## src/rtl/lcd_write_scheduler.sv

```systemverilog
// Round-robin arbiter between two LCD display lines that writes the granted line's
// snapshotted digits into LCDI as a paced burst of single-character writes.
module lcd_write_scheduler #(
    parameter int NDIG  = 14,
    parameter int DW    = 6,
    parameter int BASE0 = 0,
    parameter int BASE1 = 16,
    parameter int GAP   = 0
) (
    input  logic                 CLK_50MHZ,
    input  logic                 RST,
    input  logic [1:0]           REQ,
    input  logic [NDIG*DW-1:0]   DIGITS0,
    input  logic [NDIG*DW-1:0]   DIGITS1,
    output logic [1:0]           DONE,
    output logic                 BUSY,
    output logic                 LCD_WE,
    output logic [7:0]           LCD_WRITE_ADDR,
    output logic [7:0]           LCD_WRITE_DATA
);

    typedef enum logic [1:0] {IDLE, WRITE, GAPW, FIN} schedState;

    localparam logic [4:0] lastIdx  = 5'(NDIG - 1);
    localparam logic [7:0] gapLoad  = 8'(GAP > 0 ? GAP - 1 : 0);
    localparam logic       gapOn    = (GAP > 0);
    localparam logic [7:0] base0    = 8'(BASE0);
    localparam logic [7:0] base1    = 8'(BASE1);

    schedState          state, stateNext;
    logic [NDIG*DW-1:0] snapshot, snapshotNext;
    logic               sel, selNext;
    logic               last, lastNext;
    logic [4:0]         idx, idxNext;
    logic [7:0]         addrPtr, addrPtrNext;
    logic [7:0]         gapCnt, gapCntNext;
    logic [1:0]         doneNext;
    logic               busyNext;
    logic               weNext;
    logic [7:0]         addrNext;
    logic [7:0]         dataNext;
    logic               grantLine;

    always_ff @(posedge CLK_50MHZ) begin
        if (RST) begin
            state          <= IDLE;
            snapshot       <= '0;
            sel            <= 1'b0;
            last           <= 1'b1;
            idx            <= '0;
            addrPtr        <= '0;
            gapCnt         <= '0;
            DONE           <= '0;
            BUSY           <= 1'b0;
            LCD_WE         <= 1'b0;
            LCD_WRITE_ADDR <= '0;
            LCD_WRITE_DATA <= '0;
        end else begin
            state          <= stateNext;
            snapshot       <= snapshotNext;
            sel            <= selNext;
            last           <= lastNext;
            idx            <= idxNext;
            addrPtr        <= addrPtrNext;
            gapCnt         <= gapCntNext;
            DONE           <= doneNext;
            BUSY           <= busyNext;
            LCD_WE         <= weNext;
            LCD_WRITE_ADDR <= addrNext;
            LCD_WRITE_DATA <= dataNext;
        end
    end

    always_comb begin
        stateNext    = state;
        snapshotNext = snapshot;
        selNext      = sel;
        lastNext     = last;
        idxNext      = idx;
        addrPtrNext  = addrPtr;
        gapCntNext   = gapCnt;
        doneNext     = '0;
        busyNext     = BUSY;
        weNext       = 1'b0;
        addrNext     = LCD_WRITE_ADDR;
        dataNext     = LCD_WRITE_DATA;
        grantLine    = (REQ == 2'b11) ? ~last : REQ[1];

        case (state)
            IDLE: begin
                if (|REQ) begin
                    selNext      = grantLine;
                    snapshotNext = grantLine ? DIGITS1 : DIGITS0;
                    addrPtrNext  = grantLine ? base1 : base0;
                    idxNext      = '0;
                    busyNext     = 1'b1;
                    stateNext    = WRITE;
                end
            end
            WRITE: begin
                // Snapshot shifts left each write so the next character is always the top field.
                weNext       = 1'b1;
                addrNext     = addrPtr;
                dataNext     = 8'(snapshot[NDIG*DW-1 -: DW]);
                snapshotNext = snapshot << DW;
                addrPtrNext  = addrPtr + 8'd1;
                idxNext      = idx + 5'd1;
                if (idx == lastIdx) begin
                    stateNext = FIN;
                end else if (gapOn) begin
                    stateNext  = GAPW;
                    gapCntNext = gapLoad;
                end
            end
            GAPW: begin
                if (gapCnt == 8'd0) begin
                    stateNext = WRITE;
                end else begin
                    gapCntNext = gapCnt - 8'd1;
                end
            end
            FIN: begin
                // FIN spans two edges; DONE being high marks the second one.
                if (DONE == 2'b00) begin
                    doneNext = sel ? 2'b10 : 2'b01;
                end else begin
                    busyNext  = 1'b0;
                    lastNext  = sel;
                    stateNext = IDLE;
                end
            end
            default: stateNext = IDLE;
        endcase
    end

endmodule

```

## config.mk

```make
export PLATFORM = ihp-sg13g2
export DESIGN_NAME = lcd_write_scheduler
export DESIGN_NICKNAME = d
export VERILOG_FILES = /design/src/rtl/lcd_write_scheduler.sv
export SDC_FILE = /design/constraint.sdc
export NUM_CORES = 1
export LEC_CHECK = 0
export BUFFER_PORTS_ARGS = -buffer_cell sg13g2_buf_1
export CAP_MARGIN = 25
export CORE_ASPECT_RATIO = 0.7
export CORE_UTILIZATION = 55
export DETAILED_ROUTE_END_ITERATION = 12
export PLACE_DENSITY_LB_ADDON = 0.15
export SYNTH_ARGS = -nofsm -noshare
export SYNTH_HDL_FRONTEND = slang
export SYNTH_SLANG_ARGS = --single-unit
```

## constraint.sdc

```tcl
create_clock -name CLK_50MHZ -period 1.4 [get_ports CLK_50MHZ]
set_clock_uncertainty 0.1 [all_clocks]
set_input_delay 0.21 -clock CLK_50MHZ [delete_from_list [all_inputs] [get_ports CLK_50MHZ]]
set_output_delay 0.21 -clock CLK_50MHZ [all_outputs]
set_load 0.05 [all_outputs]
```

==> impl_metrics.yaml, run 1 <==
sta:
  period_minus_slack_ns: 1.300
  fmax_ghz: 0.7692
  rsz0062_at_grt: "false"
  fanout_violations: 1
  max_slew_margin_pct: 88.92
  drv_slew: 0
  setup_violations: 0
  worst_pin_slew_ns: 0.2779
  hold_viol_final: 0
  fin_crit_sh_pct: 92.86
placement:
  portBuffers: 189
  placed_area_mm2: 0.01579
  gp_congestion: 0.5660
  dp_hpwl_um: 22610
clocking:
  cts_tree: "built"
  cts_max_path_buffers: 3
  root_buffer: "buf_8"
  h-tree-depth: 5
  cts.sinks: 127
  cts_buffers: 49
  clk_pin_slew_ns: 0.02
  clk_latency_ns: 0.37
  post-cts-setup-buffers: 0
final_layout:
  nNetsFinal: 1355
  syn2layout_area_growth_pct: 31.11
  fillers: 1022
  diodes: 0
  post-route-util_pct: 75.16
  drive_above_1_share_pct: 8.122
  final_cell_area_mm2: 0.01733
setup_path:
  slowest_delay_ns: 0.28
  worst-r2r-setup-slack_ns: 0.1
  cp_data_arrival_time_ns: 1.45
  crit_chain: "buf_2 -> buf_2 -> buf_1 -> o21ai_1 -> a21oi_1 -> a21o_1"
  crit_fanout: 8
  reg2reg_to: "snapshot[18]$_SDFFE_PP0P_"
  cp-end-kind: "register"
  start_kind: "register"
  critPathCapture: "snapshot[18]$_SDFFE_PP0P_"
  r2r_cells: 6
  slowest_stage: "dfrbpq_1"
  cpMostUsedCell: "buf_2"
  path_class: "reg -> reg"
  crit_required_ns: 1.55
  critPathLaunch: "state[1]$_SDFFE_PP0P_"
  rr_startpoint: "state[1]$_SDFFE_PP0P_"
pwr:
  power_mw: 10.80
  vdd_drop_max_mv: 19.36
  power.density_mw_per_mm2: 623.6
  leakagePower_nw: 475.5
hold_path:
  min_from: "DIGITS1[57]"
  hp-class: "in -> reg"
drt:
  vias_per_cell: 5.482
  drc_errors: 0
  drtIter0Drc: 336
  metal2Wirelength_um: 15240
  postRouteAntennaNets: 0
  wl_per_cell_um: 24.49
  firstDrtPassIters: 5
  via_count: 6480
  routed_wl_um: 28950
  metal4_length_um: 641
  top_layer: "Metal4"
  wl_metal3_um: 13060
run_status:
  status: "finished with violations"
  violations: "fanout limit"
global_routing:
  antenna_found_initial: 0
  grt_usage_pct: 10.65
  grt-ovfl-total: 0
  grt_pass1_vias: 6930
  grt_pass1_wl_um: 44870
  grt_max_degree: 17
floorplanning:
  initial_core_util_pct: 57.32
  die_width_um: 220.3
  ioPinCount: 192
  die-area_mm2: 0.03627
  core_mm2: 0.02305
  num_tap_cells: 0
  fp.dieH_um: 164.7
  rows: 33
yosys:
  netlist_instances: 775
  seq_area_frac_synth_pct: 47.08
  ys_ff_latch: 127
  yosysMostFrequentCell: "dfrbpq_1"
  yosysUniqueCellTypes: 38
  yosysWarnings: 1
  ys.flop_type: "dfrbpq_1"
  synth_top_area_cell: "dfrbpq_1"
  synth.area.top_cells: "dfrbpq_1 (47%), mux2_1 (12%), a21o_1 (8.3%)"
  yosysTopAreaCellShare_pct: 47.08
  netlist_top_cells_count: "dfrbpq_1 (127), nand2_1 (115), a21oi_1 (107), o21ai_1 (89), mux2_1 (88)"
  syn_area_per_cell_um2: 17.05
  synth_area_mm2: 0.01321
job:
  max_cap_viol_count: 0
area by class of cell:
| type | count | area, µm² | area share (%) |
|---|---|---|---|
| Inverter | 10 | 54.43 | 0.3142 |
| Sequential cell | 127 | 6223 | 35.92 |
| Multi-Input combinational cell | 565 | 6145 | 35.47 |
| Tie cell | 129 | 936.2 | 5.404 |
| Clock inverter | 1 | 5.443 | 0.03142 |
| Clock buffer | 49 | 1504 | 8.682 |
| Timing Repair Buffer | 301 | 2457 | 14.18 |
through the flow:
step / hold slack [ns] / cells / TNS (ns) / setup slack, ns
floorplan: 0.1658 / 902 / 0 / 0.2679
global placement: 0.1813 / 1131 / 0 / 0.01231
detailed placement: 0.1898 / 1131 / -0.01881 / -0.01423
CTS: 0.001620 / 1182 / 0 / 0.03192
global route: 0.005066 / 1182 / 0 / 0.005285
finish: 0.02947 / 1182 / 0 / 0.09992
worst max-delay path: cells and delay by family, from the launching register on:
family / cells / cell delay (ns)
AO/OA/AOI/OAI: 3 / 0.31
buffers and inverters: 3 / 0.49
flip-flops: 1 / 0.28
worst min path at each step:
stage	end	cells after the start	slack, ns
floorplan	DONE[0]$_SDFF_PP0_	1	0.17
global placement	addrPtr[6]$_SDFFE_PP0P_	2	0.18
detailed placement	LCD_WRITE_DATA[0]$_SDFFE_PP0P_	2	0.19
CTS	snapshot[57]$_SDFFE_PP0P_	3	0.002
global route	snapshot[57]$_SDFFE_PP0P_	3	0.005
finish	snapshot[57]$_SDFFE_PP0P_	3	0.03
per-layer routing:
metal   up-vias  track usage [%]
Metal5        -                0
Metal4        0          0.03735
Metal3      128            17.64
Metal2     2850            25.84
Metal1     3502                -
where the power goes:
part	switching (mW)	internal (mW)	total [mW]
combinational	0.404	0.384	0.789
clock	1.38	3.38	4.76
sequential	0.0802	5.17	5.25
sequential cells by signal, indices dropped and copies added, names as in the netlist, 2 cells and up:
signal / flops
DONE: 2
LCD_WRITE_DATA: 6
gapCnt: 8
LCD_WRITE_ADDR: 8
idx: 5
state: 2
snapshot: 84
addrPtr: 8
kinds of logic after synthesis:
kind of cell	synth area share [%]
AO/OA/AOI/OAI	22.22
XOR/XNOR	0.4394
buffers and inverters	6.302
flip-flops	47.08
multiplexers	12.08
other	0.1098
AND/OR/NAND/NOR	11.77
what timing repair did:
action / 4_1_cts / 5_1_grt
setup endpoints to repair: 0 / 40
resized for setup: 0 / 3
hold endpoints to repair: 1 / 0
hold buffers: 1 / 0
cell usage in the layout (no fill, tap or decap), types with 4 or more instances in the layout:
master	instances
or2_1	7
buf_8	46
inv_1	11
dfrbpq_1	126
tiehi	127
nor2_1	17
buf_1	265
nand2_1	115
a21oi_1	107
buf_16	16
o21ai_1	89
mux2_1	88
buf_2	20
or3_1	5
a21o_1	86
and2_1	7
xnor2_1	4
nor2b_1	5
(Power assumes the default switching activity.)
==> run 2: changes to the inputs <==
--- a/config.mk
+++ b/config.mk
@@ -5,11 +5,13 @@
 export SDC_FILE = /design/constraint.sdc
 export NUM_CORES = 1
 export LEC_CHECK = 0
+export ABC_AREA = 1
 export BUFFER_PORTS_ARGS = -buffer_cell sg13g2_buf_1
 export CAP_MARGIN = 25
 export CORE_ASPECT_RATIO = 0.7
-export CORE_UTILIZATION = 55
+export CORE_UTILIZATION = 54
 export DETAILED_ROUTE_END_ITERATION = 12
+export GPL_TIMING_DRIVEN = 0
 export PLACE_DENSITY_LB_ADDON = 0.15
 export SYNTH_ARGS = -nofsm -noshare
 export SYNTH_HDL_FRONTEND = slang
==> run 2 against run 1 <==
The flow still finishes with violations (fanout limit). Clock power about the same. Highest routed layer is now Metal5. Sequential share of layout area fell by 0.46 points. Largest cell class unchanged. Cell count is 7.1% higher. Critical path depth up 5. Register-to-register slack got worse by 0.05 ns. Synthesized area decreased by 8.4%. Total power is 26% higher. Non-clock buffer count grew 61. Critical endpoint is now snapshot[25]$_SDFFE_PP0P_.
==> impl_metrics.yaml, run 2 <==
yosys:
  yosysUniqueCellTypes: 30
  ys_ff_latch: 127
  seq_area_frac_synth_pct: 51.38
  ys.flop_type: "dfrbpq_1"
  synth_top_area_cell: "dfrbpq_1"
  netlist_top_cells_count: "nor2_1 (156), dfrbpq_1 (127), a21oi_1 (107), inv_1 (60), nor3_1 (52)"
  yosysWarnings: 1
  yosysTopAreaCellShare_pct: 51.38
  synth_area_mm2: 0.01211
  synth.area.top_cells: "dfrbpq_1 (51%), nor2_1 (9.4%), a21oi_1 (8.0%)"
  netlist_instances: 794
  yosysMostFrequentCell: "nor2_1"
  syn_area_per_cell_um2: 15.25
drt:
  wl_metal3_um: 14310
  metal2Wirelength_um: 17170
  routed_wl_um: 32830
  vias_per_cell: 5.541
  postRouteAntennaNets: 0
  drc_errors: 0
  metal4_length_um: 1314
  via_count: 7015
  drtIter0Drc: 471
  wl_per_cell_um: 25.93
  firstDrtPassIters: 5
setup_path:
  critPathLaunch: "state[0]$_SDFFE_PP0P_"
  start_kind: "register"
  crit_chain: "inv_4 -> a21oi_2 -> buf_8 -> nand2_2 -> buf_8 -> buf_16 -> buf_4 -> buf_4 -> a21oi_2 -> o21ai_1 -> a21oi_1"
  critPathBufInv: 6
  slowest_stage: "dfrbpq_2"
  cp_data_arrival_time_ns: 1.49
  r2r_cells: 11
  cp.depth: 11
  worst-r2r-setup-slack_ns: 0.05
  path_class: "reg -> reg"
  cp-end-kind: "register"
  critical_path.top_delay_family: "buffers and inverters"
  slowest_delay_ns: 0.20
  rr_startpoint: "state[0]$_SDFFE_PP0P_"
  crit_fanout: 8
  crit_required_ns: 1.54
sta:
  fanout_violations: 1
  worst_pin_slew_ns: 0.2487
  fmax_ghz: 0.7418
  max_slew_margin_pct: 90.08
  setup_violations: 0
  hold_viol_final: 0
  fin_crit_sh_pct: 96.29
  setup_ws_ns: 0.05187
  period_minus_slack_ns: 1.348
  drv_slew: 0
global_routing:
  antenna_found_initial: 0
  grt_pass1_wl_um: 49800
  grt_max_degree: 17
  grt-ovfl-total: 0
  grt_pass1_vias: 7231
  grt_usage_pct: 12.59
clocking:
  clk_latency_ns: 0.37
  cts_tree: "built"
  cts.sinks: 127
  cts_max_path_buffers: 3
  h-tree-depth: 5
  cts_buffers: 49
  root_buffer: "buf_8"
  clk_pin_slew_ns: 0.02
floorplanning:
  die-area_mm2: 0.03430
  rows: 32
  num_tap_cells: 0
  fp.dieH_um: 160.3
  core_mm2: 0.02160
  die_width_um: 214.0
  initial_core_util_pct: 56.07
  ioPinCount: 192
hold_path:
  min_from: "DIGITS1[33]"
  hp-class: "in -> reg"
  min_path_cells: 5
final_layout:
  fillers: 799
  nNetsFinal: 1439
  final_common_cell: "buf_1"
  final_cell_count_no_fill: 1266
  regMostFlops: "snapshot"
  drive_above_1_share_pct: 12.40
  syn2layout_area_growth_pct: 44.92
  largest_reg_flops: 84
  diodes: 0
  final_cell_area_mm2: 0.01755
  layout_common_cells: "buf_1 (270), nor2_1 (156), tiehi (127), dfrbpq_1 (126), a21oi_1 (99)"
job:
  max_cap_viol_count: 0
placement:
  gp_congestion: 0.5898
  dp.cells: 1174
  dpl_worst_slack_ns: -0.7937
  dp_hpwl_um: 24570
  placed_area_mm2: 0.01487
  portBuffers: 188
pwr:
  power.density_mw_per_mm2: 776.5
  vdd_drop_max_mv: 21.35
  leakagePower_nw: 399.2
run_status:
  violations: "fanout limit"
  status: "finished with violations"
[run 2: cell count changes in the layout (fill, tap and decap cells not counted), moves of 38 or more]
cell	change
a221oi_1	+46
o21ai_1	-38
nand2_1	-83
mux2_1	-88
a21o_1	-85
inv_1	+50
nor2_1	+139
[run 2: area by class of cell]
| class | instances | area, µm² | area share [%] |
|---|---|---|---|
| Sequential cell | 127 | 6223 | 35.46 |
| Timing Repair Buffer | 298 | 2760 | 15.73 |
| Tie cell | 129 | 936.2 | 5.335 |
| Multi-Input combinational cell | 534 | 5106 | 29.09 |
| Clock inverter | 1 | 5.443 | 0.03102 |
| Buffer | 64 | 651.4 | 3.712 |
| Clock buffer | 49 | 1504 | 8.571 |
| Inverter | 64 | 362.9 | 2.068 |
[run 2: cell families (layout without fill, tap and decap cells)]
group,count (synthesis),in the layout,synth area share [%]
xor+xnor,4,4,0.4795
flops,127,127,51.38
simple gates,291,291,19.20
compound gates,239,239,20.56
other cells,2,129,0.1199
buf+inv,131,476,8.257
[run 2: report_power, final]
part / internal [mW] / total [mW] / switching [mW]
sequential: 5.78 / 6.06 / 0.275
combinational: 1.14 / 2.82 / 1.68
clock: 3.38 / 4.75 / 1.37
[run 2: worst register-to-register path: cells and delay by family (launching register included)]
family	cells	stage delay, ns
compound gates	4	0.36
buf+inv	6	0.49
flops	1	0.20
simple gates	1	0.06
[run 2: what timing repair did]
action	CTS	global route
pin swaps	7	9
setup buffers	5	9
resized for setup	85	31
hold endpoints to repair	26	1
hold buffers	30	1
endpoints found under the setup margin	117	94
[run 2: through the flow]
stage	util (%)	setup TNS, ns	hold WS (ns)	power [mW]
after floorplan	-	0	0.1443	7.505
after global placement	66.65	-4.557	0.1572	8.163
after detailed placement	68.83	-50.70	0.1641	8.405
after CTS	80.33	-0.007905	0.0004942	13.46
after global routing	81.25	-0.02791	-0.003292	14.12
final	81.25	0	0.006617	13.63
[run 2: path summary, 6_finish.rpt]
kind	endpoint
worst max-delay path	snapshot[25]$_SDFFE_PP0P_
worst min-delay path	snapshot[33]$_SDFFE_PP0P_
worst max register to register	snapshot[25]$_SDFFE_PP0P_
worst min register to register	DONE[0]$_SDFF_PP0_
[run 2: per-layer routing]
layer   global-route usage [%]  part of all wire (%)
Metal5                       0                  0.12
Metal4                  0.2297                   4.0
Metal3                   20.12                    44
Metal2                   31.08                    52
==> run 3: changes to the inputs <==
--- a/config.mk
+++ b/config.mk
@@ -13,6 +13,7 @@
 export DETAILED_ROUTE_END_ITERATION = 12
 export GPL_TIMING_DRIVEN = 0
 export PLACE_DENSITY_LB_ADDON = 0.15
+export REMOVE_ABC_BUFFERS = 1
 export SYNTH_ARGS = -nofsm -noshare
 export SYNTH_HDL_FRONTEND = slang
 export SYNTH_SLANG_ARGS = --single-unit
==> run 3 against run 2 <==
The run still ends with fanout limit unresolved. Worst hold slack better by 0.0014 ns. Fmax is 1.7% lower. Critical path depth rose by 1. Critical path type unchanged. Critical endpoint is now snapshot[82]$_SDFFE_PP0P_.
==> impl_metrics.yaml, run 3 (synthesis gave the netlist of run 2 again) <==
run_status:
  status: "finished with violations"
  violations: "fanout limit"
global_routing:
  grt_max_degree: 17
  grt_pass1_vias: 6841
  grt_pass1_wl_um: 46260
  antenna_found_initial: 0
  grt_usage_pct: 11.58
  grt-ovfl-total: 0
placement:
  dp_hpwl_um: 21540
  portBuffers: 189
  gp_congestion: 0.5500
floorplanning:
  initial_core_util_pct: 56.07
  die_width_um: 214.0
  fp.dieH_um: 160.3
  die-area_mm2: 0.03430
  core_mm2: 0.02160
  num_tap_cells: 0
  ioPinCount: 192
  rows: 32
drt:
  via_count: 6944
  metal2Wirelength_um: 16470
  drtIter0Drc: 396
  routed_wl_um: 30610
  vias_per_cell: 5.623
  wl_metal3_um: 12950
  drc_errors: 0
  metal4_length_um: 1191
  firstDrtPassIters: 4
  postRouteAntennaNets: 0
  wl_per_cell_um: 24.78
sta:
  fin_crit_sh_pct: 97.92
  period_minus_slack_ns: 1.371
  holdWs_ns: 0.008017
  setup_violations: 0
  max_slew_margin_pct: 90.16
  hold_viol_final: 0
  fmax_ghz: 0.7294
  tns_ns: 0
  drv_slew: 0
  rsz0062_at_grt: "true"
  worst_pin_slew_ns: 0.2468
  fanout_violations: 1
final_layout:
  nNetsFinal: 1408
  layout_common_cells: "buf_1 (242), nor2_1 (152), tiehi (127), dfrbpq_1 (123), a21oi_1 (106)"
  drive_above_1_share_pct: 12.06
  diodes: 0
  regMostFlops: "snapshot"
  fillers: 860
  syn2layout_area_growth_pct: 43.02
  post-route-util_pct: 80.18
  final_common_cell: "buf_1"
  largest_reg_flops: 84
pwr:
  power.density_mw_per_mm2: 765.2
  p_switching_mw: 3.149
  p_comb_share_pct: 19.0
  intPower_mw: 10.10
  power_frac_clock_pct: 35.6
  p_sw_share_pct: 23.76
  seqPwrFrac_pct: 45.3
  power_mw: 13.25
  leakagePower_nw: 400.8
  vdd_drop_max_mv: 12.66
clocking:
  cts_buffers: 49
  clk_latency_ns: 0.36
  cts_tree: "built"
  cts.sinks: 127
  cts_max_path_buffers: 3
  root_buffer: "buf_8"
  h-tree-depth: 5
  clk_pin_slew_ns: 0.02
setup_path:
  path_class: "reg -> reg"
  start_kind: "register"
  cp_data_arrival_time_ns: 1.50
  slowest_stage: "dfrbpq_2"
  slowest_delay_ns: 0.18
  crit_chain: "nand2_2 -> nand2_2 -> buf_8 -> buf_16 -> inv_8 -> buf_16 -> buf_8 -> buf_2 -> nor2_1 -> nor3_1 -> a221oi_1 -> nor2_1"
  crit_required_ns: 1.53
  critical_path.top_delay_family: "buffers and inverters"
  critPathBufInv: 6
  cp-end-kind: "register"
  crit_fanout: 8
job:
  max_cap_viol_count: 0
hold_path:
  hp-class: "in -> reg"
run 3: metal layers:
metal   GRT usage (%)  up-vias  share of wire, %
Metal5              0        -            0.0065
Metal4         0.1532        2               3.9
Metal3          17.71      193                42
Metal2          29.64     3129                54
Metal1              -     3620                 -
run 3: worst reg2reg max path, stage delays in order (launching register included):
cell and delay, ns:
dfrbpq_2 0.18, nand2_2 0.03, nand2_2 0.05, buf_8 0.09
buf_16 0.08, inv_8 0.04, buf_16 0.08, buf_8 0.07
buf_2 0.12, nor2_1 0.07, nor3_1 0.18, a221oi_1 0.08
nor2_1 0.06
run 3: final timing paths:
path | to | cells after the start | from | slack [ns]
setup / recovery | snapshot[82]$_SDFFE_PP0P_ | 12 | last$_SDFFE_PP1P_ | 0.03
hold / removal | snapshot[13]$_SDFFE_PP0P_ | 3 | DIGITS0[13] | 0.008
setup reg to reg | snapshot[82]$_SDFFE_PP0P_ | 12 | last$_SDFFE_PP1P_ | 0.03
hold reg to reg | DONE[0]$_SDFF_PP0_ | 1 | sel$_SDFFE_PP0P_ | 0.18
run 3: final cells by class:
cell class,instances,area (µm²),area share (%)
Sequential cell,127,6229,35.97
Timing Repair Buffer,331,3204,18.50
Inverter,64,375.6,2.169
Tie cell,129,936.2,5.406
Multi-Input combinational cell,534,5064,29.24
Clock buffer,49,1504,8.685
Clock inverter,1,5.443,0.03143
run 3: timing repair:
item                       in CTS  in global routing
setup endpoints to repair     102                 90
hold buffers                   35                  0
resized for setup              94                 50
pin swaps                       5                 11
hold endpoints to repair       28                  0
setup buffers                   3                  6
gates cloned                    0                  0
run 3: power groups by stage:
stage / Combinational [mW] / Clock, mW / Sequential (mW)
floorplan: 1.21 / 0 / 6.13
global placement: 2.00 / 0 / 6.02
detailed placement: 2.10 / 0 / 6.04
CTS: 2.36 / 4.74 / 6.00
global route: 2.78 / 4.93 / 6.06
finish: 2.52 / 4.72 / 6.01
run 3: metrics by stage:
stage	cells	setup slack (ns)	cell area, µm²
3_5_place_dp	1141	-0.8418	14470
3_3_place_gp	1043	-2.445	13760
2_1_floorplan	854	-1.118	12390
4_1_cts	1229	0.0005488	17030
6_report	1235	0.02906	17320
5_1_grt	1235	-0.03464	17320
